$ cat src/rtl/hamming74_serial_tx.sv
// ---------------------------------------------------------------------------
// hamming74_serial_tx
//   Hamming(7,4) encoder and serializer for the 7-bit single-error-correcting
//   link. A nibble accepted on din/din_valid/din_ready is encoded into
//   cw[6:0] = {p6, p5, d3, p3, d2, d1, d0}
//     p6 = d3^d2^d0, p5 = d3^d1^d0, p3 = d2^d1^d0
//   and shifted out one bit per ser_valid&ser_ready beat.
//
// Parameters
//   MSB_FIRST : 1 = send cw[6] first down to cw[0]; 0 = cw[0] first.
//
// Ports
//   clk        clock, rising edge
//   rst        synchronous reset, active high
//   din        data nibble {d3,d2,d1,d0}
//   din_valid  din is valid
//   din_ready  block accepts din this cycle
//   cw_out     registered codeword being serialized
//   ser_bit    current serial bit
//   ser_valid  ser_bit is valid
//   ser_ready  downstream consumes ser_bit this cycle
//   ser_first  ser_bit is the first bit of a codeword
//   ser_last   ser_bit is the last bit of a codeword
//
// Optional feature (macro HAMMING_ERR_INJECT_EN)
//   err_en     flip one bit of the codeword loaded at acceptance
//   err_pos    index of the bit to flip; 7 flips nothing
// ---------------------------------------------------------------------------
module hamming74_serial_tx #(
   parameter int MSB_FIRST = 1
) (
   input  logic       clk,
   input  logic       rst,
   input  logic [3:0] din,
   input  logic       din_valid,
   output logic       din_ready,
   output logic [6:0] cw_out,
   output logic       ser_bit,
   output logic       ser_valid,
   input  logic       ser_ready,
   output logic       ser_first,
`ifdef HAMMING_ERR_INJECT_EN
   input  logic       err_en,
   input  logic [2:0] err_pos,
`endif
   output logic       ser_last
);

   typedef enum logic {IDLE = 1'b0, SHIFT = 1'b1} state_t;

   state_t     state, state_nxt;
   logic [2:0] idx;
   logic       accept, consume, at_last;
   logic [6:0] cw_enc, flip;

   function automatic logic [6:0] encode(input logic [3:0] d);
      return {d[3] ^ d[2] ^ d[0],
              d[3] ^ d[1] ^ d[0],
              d[3],
              d[2] ^ d[1] ^ d[0],
              d[2],
              d[1],
              d[0]};
   endfunction

`ifdef HAMMING_ERR_INJECT_EN
   // One-hot of err_pos; bit 7 (err_pos=7) falls off the 7-bit word so
   // that position means "no flip".
   logic [7:0] flip_oh;
   assign flip_oh = 8'd1 << err_pos;
   assign flip    = err_en ? flip_oh[6:0] : 7'd0;
`else
   assign flip    = 7'd0;
`endif

   assign cw_enc  = encode(din) ^ flip;
   assign at_last = (idx == 3'd6);
   assign accept  = din_valid & din_ready;
   assign consume = ser_valid & ser_ready;

   // State register
   always_ff @(posedge clk) begin
      if (rst) state <= IDLE;
      else     state <= state_nxt;
   end

   // Next-state logic
   always_comb begin
      state_nxt = state;
      case (state)
         IDLE:    if (accept) state_nxt = SHIFT;
         SHIFT:   if (consume && at_last && !accept) state_nxt = IDLE;
         default: state_nxt = IDLE;
      endcase
   end

   // Codeword and bit counter
   always_ff @(posedge clk) begin
      if (rst) begin
         cw_out <= 7'd0;
         idx    <= 3'd0;
      end else if (accept) begin
         cw_out <= cw_enc;
         idx    <= 3'd0;
      end else if (consume) begin
         // Wrap to 0 when the final bit leaves so IDLE always starts clean.
         idx <= at_last ? 3'd0 : idx + 3'd1;
      end
   end

   // Outputs
   always_comb begin
      ser_valid = 1'b0;
      ser_bit   = 1'b0;
      ser_first = 1'b0;
      ser_last  = 1'b0;
      din_ready = 1'b0;
      if (state == SHIFT) begin
         ser_valid = 1'b1;
         ser_first = (idx == 3'd0);
         ser_last  = at_last;
         if (MSB_FIRST != 0) ser_bit = cw_out[3'd6 - idx];
         else                ser_bit = cw_out[idx];
         // Back-to-back reload only while the last bit is being taken.
         din_ready = ser_ready & at_last;
      end else begin
         din_ready = 1'b1;
      end
      // Nothing is accepted in the reset cycle itself.
      if (rst) din_ready = 1'b0;
   end

endmodule

$ cat config.mk
export PLATFORM = ihp-sg13g2
export DESIGN_NAME = hamming74_serial_tx
export DESIGN_NICKNAME = d
export VERILOG_FILES = /design/src/rtl/hamming74_serial_tx.sv
export SDC_FILE = /design/constraint.sdc
export NUM_CORES = 1
export LEC_CHECK = 0
export ABC_AREA = 1
export BUFFER_PORTS_ARGS = -buffer_cell sg13g2_buf_2
export CORE_AREA = 35 35 98 101
export CTS_CLUSTER_SIZE = 4
export DETAILED_ROUTE_END_ITERATION = 8
export DIE_AREA = 0 0 133 136
export SYNTH_ARGS = -nofsm -noshare
export SYNTH_HDL_FRONTEND = slang
export SYNTH_SLANG_ARGS = --single-unit
$ cat constraint.sdc
create_clock -name clk -period 1.2 [get_ports clk]
set_clock_uncertainty 0.05 [all_clocks]
set_input_delay 0.12 -clock clk [delete_from_list [all_inputs] [get_ports clk]]
set_output_delay 0.12 -clock clk [all_outputs]
set_load 0.02 [all_outputs]
Word-level counts from Yosys, hierarchy flattened. Index checks and enable logic that the tools add are counted.

Eq/ne operators: 1. Mux-type cells: 12. Bitwise gates (word level): 10. $add $sub $neg: 2. Reduce and logical (&&, ||, !) cells: 5. Order comparisons: 1.

Operators with widths (number): two-way mux 1 bit (9); XOR 1 bit (6); less-than comparator 3 x 4 -> 1 bit, second input constant (1); adder 3 x 1 -> 3 bit, second input constant (1); bitwise AND 1 bit (3); binary-select mux 1 bit (select 3 bit) (1); equality test 3 bit, second input constant (1); zero test 3 bit (1); two-way mux 3 bit (1); subtractor 3 bit, first input constant (1); logical AND 1 bit (2); one-hot mux 1 bit (2 select lines) (1); OR reduction 2 bit (1); zero test 1 bit (1); NOT 1 bit (1).

Output and inout port bits: 12. Bits in registers: 11.

Logic depth before layout (Yosys ltp). Gate-level depths: netlist of run 1.

Depth in word-level cells: 9. Gate-level depth with buffers: 7. Depth with buffers taken out: 7.

Worst setup path after synthesis of run 1. OpenSTA, ideal clock, no wires.

Path kind: register to register. From: register idx[1]. To: register cw_out[0]. Data required time: 1030 ps. Stages on the path, launching flop included: 7. Clock period less this slack: 943 ps. Library setup time: 120 ps. Path slack: 257 ps. Path buffers: 0. Arrival time: 774 ps. Path through: dfrbpq_1 > inv_4 > nor2_2 > nand3_1 > a21oi_2 > nand3_1 > nand2_1.

Word-level cells in the longest chain between the ends: 5.

RTL lines: start, declared (RTL line 52) `logic [2:0] idx;`; start signal, assigned (RTL line 107) `idx <= at_last ? 3'd0 : idx + 3'd1;`; equality test 3 bit (RTL line 77) `assign at_last = (idx == 3'd6);`; bitwise AND 1 bit (RTL line 125) `din_ready = ser_ready & at_last;`; two-way mux 1 bit (RTL line 118) `if (state == SHIFT) begin`; two-way mux 1 bit (RTL line 130) `if (rst) din_ready = 1'b0;`; via din_ready (RTL line 36) `output logic din_ready,`; bitwise AND 1 bit (RTL line 78) `assign accept = din_valid & din_ready;`; end signal, assigned (RTL line 103) `cw_out <= cw_enc;`; end, declared (RTL line 37) `output logic [6:0] cw_out,`.

The timed path passes the listed nets, and every way through them passes these cells. A chain may end at the register's enable or synchronous reset.

Worst setup path after layout of run 1.
From: register idx[1]. To: output ser_bit.

Word-level cells in the longest chain between the ends: 4.

RTL lines: subtractor 3 bit (RTL line 122) `if (MSB_FIRST != 0) ser_bit = cw_out[3'd6 - idx];`; binary-select mux 1 bit (select 3 bit) (RTL line 122); two-way mux 1 bit (not written as such) (RTL line 122); two-way mux 1 bit (RTL line 118); end, declared (RTL line 38) `output logic ser_bit,`.

No other way between the ends. The select of a mux whose other input is x is not followed.

==> results of run 1 <==
## cells by family (layout without fill, tap and decap cells)
| logic type | count (synthesis) | count (layout) | share of synthesized area, % |
|---|---|---|---|
| buffers and inverters | 10 | 36 | 5.30 |
| XOR/XNOR | 6 | 6 | 7.49 |
| flip-flops | 11 | 11 | 46.3 |
| AO/OA/AOI/OAI | 9 | 9 | 8.11 |
| AND/OR/NAND/NOR | 46 | 46 | 32.1 |
| other | 1 | 11 | 0.624 |
## metrics by stage
step                      power, W  hold WS (ns)  worst slack, ns  instance area [um2]
final                     0.000752        0.0471           0.0887                 1470
after global placement    0.000635         0.224            0.186                 1420
after global routing      0.000783        0.0517         0.000867                 1470
after CTS                 0.000757        0.0475           0.0231                 1450
after floorplan           0.000590         0.123            0.257                 1240
after detailed placement  0.000636         0.226            0.151                 1420
## synth_stat cells (all sizes together)
cell	count
and3	2
nor3	2
nand3	10
xnor2	6
tiehi	1
and2	2
buf	1
o21ai	5
a22oi	1
nand2	25
dfrbpq	11
inv	9
a21oi	3
nor2	5
## registers in the layout (all words and copies together) (netlist names)
signal	count
cw_out	7
idx	3
state	1
## per-layer routing
metal,vias to the layer above,global-route usage [%],part of all wire (%)
Metal3,2,3.95,51
Metal2,245,4.31,49
Metal1,336,-,-
Metal4,0,0,0.38
Metal5,-,0,0
## final timing paths
check / start / to / depth (start not counted)
worst max register to register: idx[1]$_SDFFE_PP0P_ / cw_out[5]$_SDFFE_PP0P_ / 8
worst min-delay path: rst / state$_SDFF_PP0_ / 2
worst min register to register: cw_out[0]$_SDFFE_PP0P_ / cw_out[0]$_SDFFE_PP0P_ / 2
worst max-delay path: idx[1]$_SDFFE_PP0P_ / ser_bit / 6
## what timing repair did
item / in CTS / in global routing
setup buffers: 0 / 2
endpoints found under the hold margin: 0 / 0
pin swaps: 0 / 1
resized for setup: 2 / 1
setup endpoints to repair: 1 / 2
## layout by cell type, fill, tap and decap left out, types with 2 or more instances in the layout
cell type	Yosys	routed
o21ai_1	5	5
buf_2	0	22
xnor2_1	6	6
and3_1	2	2
nor2_2	1	2
tiehi	1	11
and2_1	2	2
nor2_1	4	3
inv_1	8	8
nand3_1	10	10
a21oi_2	2	2
nand2_1	25	25
buf_1	1	4
dfrbpq_1	11	10
nor3_1	2	2
## power by group
part,internal (W),switching (W)
logic,0.0000396,0.0000593
clock network,0.0000524,0.0000714
registers,0.000517,0.0000126
total,0.000609,0.000143
## area by class of cell
class	count	share of cell area (%)
Clock inverter	1	0.370
Clock buffer	3	1.85
Inverter	9	3.83
Timing Repair Buffer	23	13.7
Multi-Input combinational cell	61	38.0
Sequential cell	11	36.8
Tie cell	11	5.43
==> results.md, run 1 <==
- Status: completed
- Fmax achieved: between 0.8 and 0.9 GHz
- Chip Height: around 140 um
- Worst slew pin tran: 0.141 ns
- Area leader, netlist: dfrbpq_1
- WL/cell: between 20 and 25 um
- First-pass GRT wire length: about 4000 um
- Final net count: 128
- Hold violation count in the final report: 0
- Worst hold path type: in -> reg
- GRT Util Overall: a little over 2%
- Metal3 WL: between 1000 and 1500 um
- Crit-path max cell delay: 0.25 ns
- R2R Setup Slk: 0.12 ns
- Cts bufs inserted: 3
- Post-route DRC: 0
- DR iter-0 viols: 9
- Synth area leaders: dfrbpq_1 46%, nand2_1 16%, nand3_1 7.8%
- CTS H-tree lvls: 1
- Port Buf Inserts: 19
- Fin crit period: 1.11 ns
- Max IR drop VDD: between 10 and 15 mV
- CTS Buffer Depth: 2
- Die ar.: 0.0181 mm2
- Grt ovf: 0
- Antenna cells: 0
- Critical path class: reg -> out
- Reg clk slew, reported paths: about 0.06 ns
- Max-Cap Viols: 0
- Crit. End Element: output port
- Tap Count: 0
- CTS sink cnt: 11
- Synth cell types: 17
- Initial antenna violation count: 0
- Reg area: between 500 and 600 um2
- Pin count of the biggest net entering global routing: 9
- Fillers: roughly 270
- Row cnt: 16
- Average size of a mapped cell: between 10 and 15 um2
- Vias in the first global route: between 600 and 700
- Max FO, Critical Path: 5
- Final Max Tran Viols: 0
- P&R area growth vs syn: 26.4%
- Post-Route WL: ~2600 um
- Synthesized instance count: 83
- Multi-input gate area: 559 um2
- Final setup viols: 0
- Power Density: about 510 mW/mm2
- Number of synthesized register bits: 11
- Worst path slowest cell: dfrbpq_1
- Register area share after synthesis: 46.3%
- Pre-Repair DR Iteration Count: 4
- Pleak: between 100 and 150 nW
- Core area: approximately 0.0038 mm2
- Worst skew pair latency: ~0.16 ns
- Vias post-DR: 583
- Non-Filler Instances: around 120
- WP data required: 1.03 ns
- CTS tree: built
- Die extent in x: approximately 130 um
- Initial Util: between 30 and 40%
- CP Buf/Inv Count: 2
- Synth warnings: 1
- Cell family with most CP delay: simple AND/OR/NAND/NOR gates
- Slew margin rel.: between 90% and 100%
- Period utilisation layout: between 90% and 100%
- Placed Instances: 113
- Number of hold buffers added after cts: 0
- DRT antenna net count: 0
- Post-DP HPWL: ~2300 um
- Cell Chain, Critical Path: inv_4 > nor2_2 > a22oi_1 > and3_1 > nor2_1 > buf_2
- CP Data Arrival Time: between 0.9 and 1 ns
- Synthesized area: roughly 0.0012 mm2
- DRT Metal2 WL: roughly 1300 um
- Layout Utilization: between 30 and 40%
- RSZ-0062 raised after global routing: no
- DR vias/cell: 4.90
- # IOs: 20
- Root buffer cell: buf_2
- DR WL Metal4: approximately 10 um
- Layout cell share with drive strength beyond 1: around 24%
- Routability cong.: 0.507
- Post-synth top area share: about 46%
- Max-fanout violation count: 0
- Post-Route Setup TNS: 0 ns
- Critical path launch point type: flop
Note: power is estimated with default switching activity, not from simulation.
==> inputs of run 2 (changes only) <==
- CELL_PAD_IN_SITES_DETAIL_PLACEMENT: not set -> 0
- CELL_PAD_IN_SITES_GLOBAL_PLACEMENT: not set -> 1
- PLACE_DENSITY_LB_ADDON: not set -> 0.1
==> results.md, run 2 (same netlist as run 1, synthesis figures left out) <==
- Worst hold path type: in -> reg
- Max FO, Critical Path: 8
- Initial Util: a little under a third
- Die ar.: 0.0181 mm2
- Vias in the first global route: 639
- Max-Cap Viols: 0
- Sequential share of power: 70.4%
- Period utilisation layout: roughly nine tenths
- Final instance area: between 0.001 and 0.0015 mm2
- Worst setup path start: idx[1]$_SDFFE_PP0P_
- WP data required: between 1 and 1.5 ns
- DRT antenna net count: 0
- Worst path slowest cell: dfrbpq_2
- Post-Route WL: 2630 um
- Reg clk slew, reported paths: 0.06 ns
- Most frequent CP cell: nand2_1
- Worst Setup Slack, final: between 0.1 and 0.15 ns
- First-pass GRT wire length: ~3900 um
- RR Startpoint: idx[1]$_SDFFE_PP0P_
- Pre-CTS setup slack: approximately 0.12 ns
- WHS Endpoint: state$_SDFF_PP0_
- GRT Util Overall: around 2%
- Internal power: a little over 0.0006 W
- Chip Height: about 140 um
- Status: completed
- Final Max Tran Viols: 0
- Fmax achieved: slightly above 0.9 GHz
- Fillers: around 270
- Routability cong.: 0.481
- Comb power frac: about an eighth
- Psw: around 0.00014 W
- Fin crit period: around 1.1 ns
- DR iter-0 viols: 16
- Cell Area, Placed: roughly 0.0014 mm2
- Final net count: ~130
- CTS Buffer Depth: 2
- R2R Setup Slk: between 0.1 and 0.15 ns
- Grt ovf: 0
- Crit-path max cell delay: 0.23 ns
- RSZ-0062 raised after global routing: no
- Hold-critical path depth: 2
- # IOs: 20
- Tap Count: 0
- Min-Delay Startpoint: rst
- CTS H-tree lvls: 1
- CTS sink cnt: 11
- Commonest non-fill, non-tap cell in the layout: nand2_1
- Die extent in x: 133 um
- Antenna cells: 0
- Number of hold buffers added after cts: 0
- Worst skew pair latency: about 0.16 ns
- DR vias/cell: 4.94
- WL/cell: ~22 um
- Port Buf Inserts: 19
- CTS tree: built
- Critical path launch point type: flop
- Cell Chain, Critical Path: inv_4 > nor2_2 > nand3_1 > nand2_1 > a21oi_2 > buf_1 > nand2_1 > nand2_1
- Core area: 0.00380 mm2
- Power Density: between 500 and 600 mW/mm2
- Vias post-DR: ~580
- Final setup viols: 0
- CP Data Arrival Time: between 1 and 1.5 ns
- Max-fanout violation count: 0
- Post-DP HPWL: 2260 um
- Hold violation count in the final report: 0
- Most frequent cells in the layout: 25 x nand2_1, 23 x buf_2, 11 x tiehi, 10 x nand3_1, 9 x dfrbpq_1
- Slew margin rel.: between 90% and 100%
- Row cnt: 16
- Critical path class: reg -> reg
- Reg2Reg Depth: 8
- Largest register FFs: 7
- P&R area growth vs syn: 26.1%
- Most flop-heavy register: cw_out
- Layout Utilization: approximately 39%
- Post-Route Setup TNS: 0 ns
- Switching Share: between 10% and 20%
- Cts bufs inserted: 3
- Pin count of the biggest net entering global routing: 9
- Top flop regs: cw_out x7, idx x3, state x1
- Max IR drop VDD: 4.81 mV
- Root buffer cell: buf_2
- Pleak: between 100 and 150 nW
- Clock share of power: between 15 and 20%
- Reg2reg end: cw_out[2]$_SDFFE_PP0P_
- Worst slew pin tran: between 0.15 and 0.2 ns
- Crit. End Element: flop
- Post-route DRC: 0
- Pre-Repair DR Iteration Count: 3
- Initial antenna violation count: 0
- Layout cell share with drive strength beyond 1: between 20% and 30%
-- run 2: changes by cell type in the layout (fill, tap and decap cells not counted), sizes merged --
cell	delta
buf	-1
-- run 2: cell type report --
cell class	instances	area [um2]	area share [%]
Multi-Input combinational cell	61	559	38.1
Clock inverter	1	5.44	0.371
Tie cell	11	79.8	5.45
Inverter	9	56.2	3.84
Timing Repair Buffer	22	196	13.4
Sequential cell	11	543	37.0
Clock buffer	3	27.2	1.86
-- run 2: critical path, delay by kind of cell (launching register included) --
kind | cells | cell delay (ns)
AOI/OAI and AO/OA | 1 | 0.08
and+or+nand+nor | 5 | 0.41
buffers and inverters | 2 | 0.18
DFF | 1 | 0.23
-- run 2: how the worst max path moves through the flow --
stage / endpoint / slack [ns] / depth (start not counted)
after floorplan: cw_out[0]$_SDFFE_PP0P_ / 0.26 / 6
after global placement: cw_out[5]$_SDFFE_PP0P_ / 0.17 / 8
after detailed placement: cw_out[2]$_SDFFE_PP0P_ / 0.12 / 8
after CTS: ser_bit / 0.04 / 7
after global routing: din_ready / 0.01 / 5
final: cw_out[2]$_SDFFE_PP0P_ / 0.13 / 8
-- run 2: what timing repair did --
| action | 4_1_cts | 5_1_grt |
|---|---|---|
| cloned | 0 | 0 |
| pin swaps | 1 | 1 |
| setup buffers | 1 | 0 |
| resized for setup | 1 | 4 |
| endpoints found under the setup margin | 2 | 10 |
-- run 2: per-stage QoR --
step	hold WS [ns]	total power (W)	cells
6_report	0.0451	0.000751	118
3_5_place_dp	0.218	0.000636	113
5_1_grt	0.0307	0.000790	118
3_3_place_gp	0.224	0.000636	113
4_1_cts	0.0314	0.000764	118
2_1_floorplan	0.123	0.000590	93
-- run 2: routing by layer --
| metal | track usage, % | up-vias | wire, um |
|---|---|---|---|
| Metal4 | 0 | 0 | 21 |
| Metal2 | 4.67 | 246 | 1330 |
| Metal1 | - | 333 | - |
| Metal5 | 0 | - | 0 |
| Metal3 | 3.58 | 4 | 1270 |
-- run 2: power groups by stage --
stage	Sequential (W)	Clock, W	Combinational (W)
3_5_place_dp	0.000537	0	0.0000988
5_1_grt	0.000528	0.000152	0.000110
6_report	0.000529	0.000124	0.0000979
2_1_floorplan	0.000544	0	0.0000464
3_3_place_gp	0.000537	0	0.0000987
4_1_cts	0.000527	0.000137	0.000100
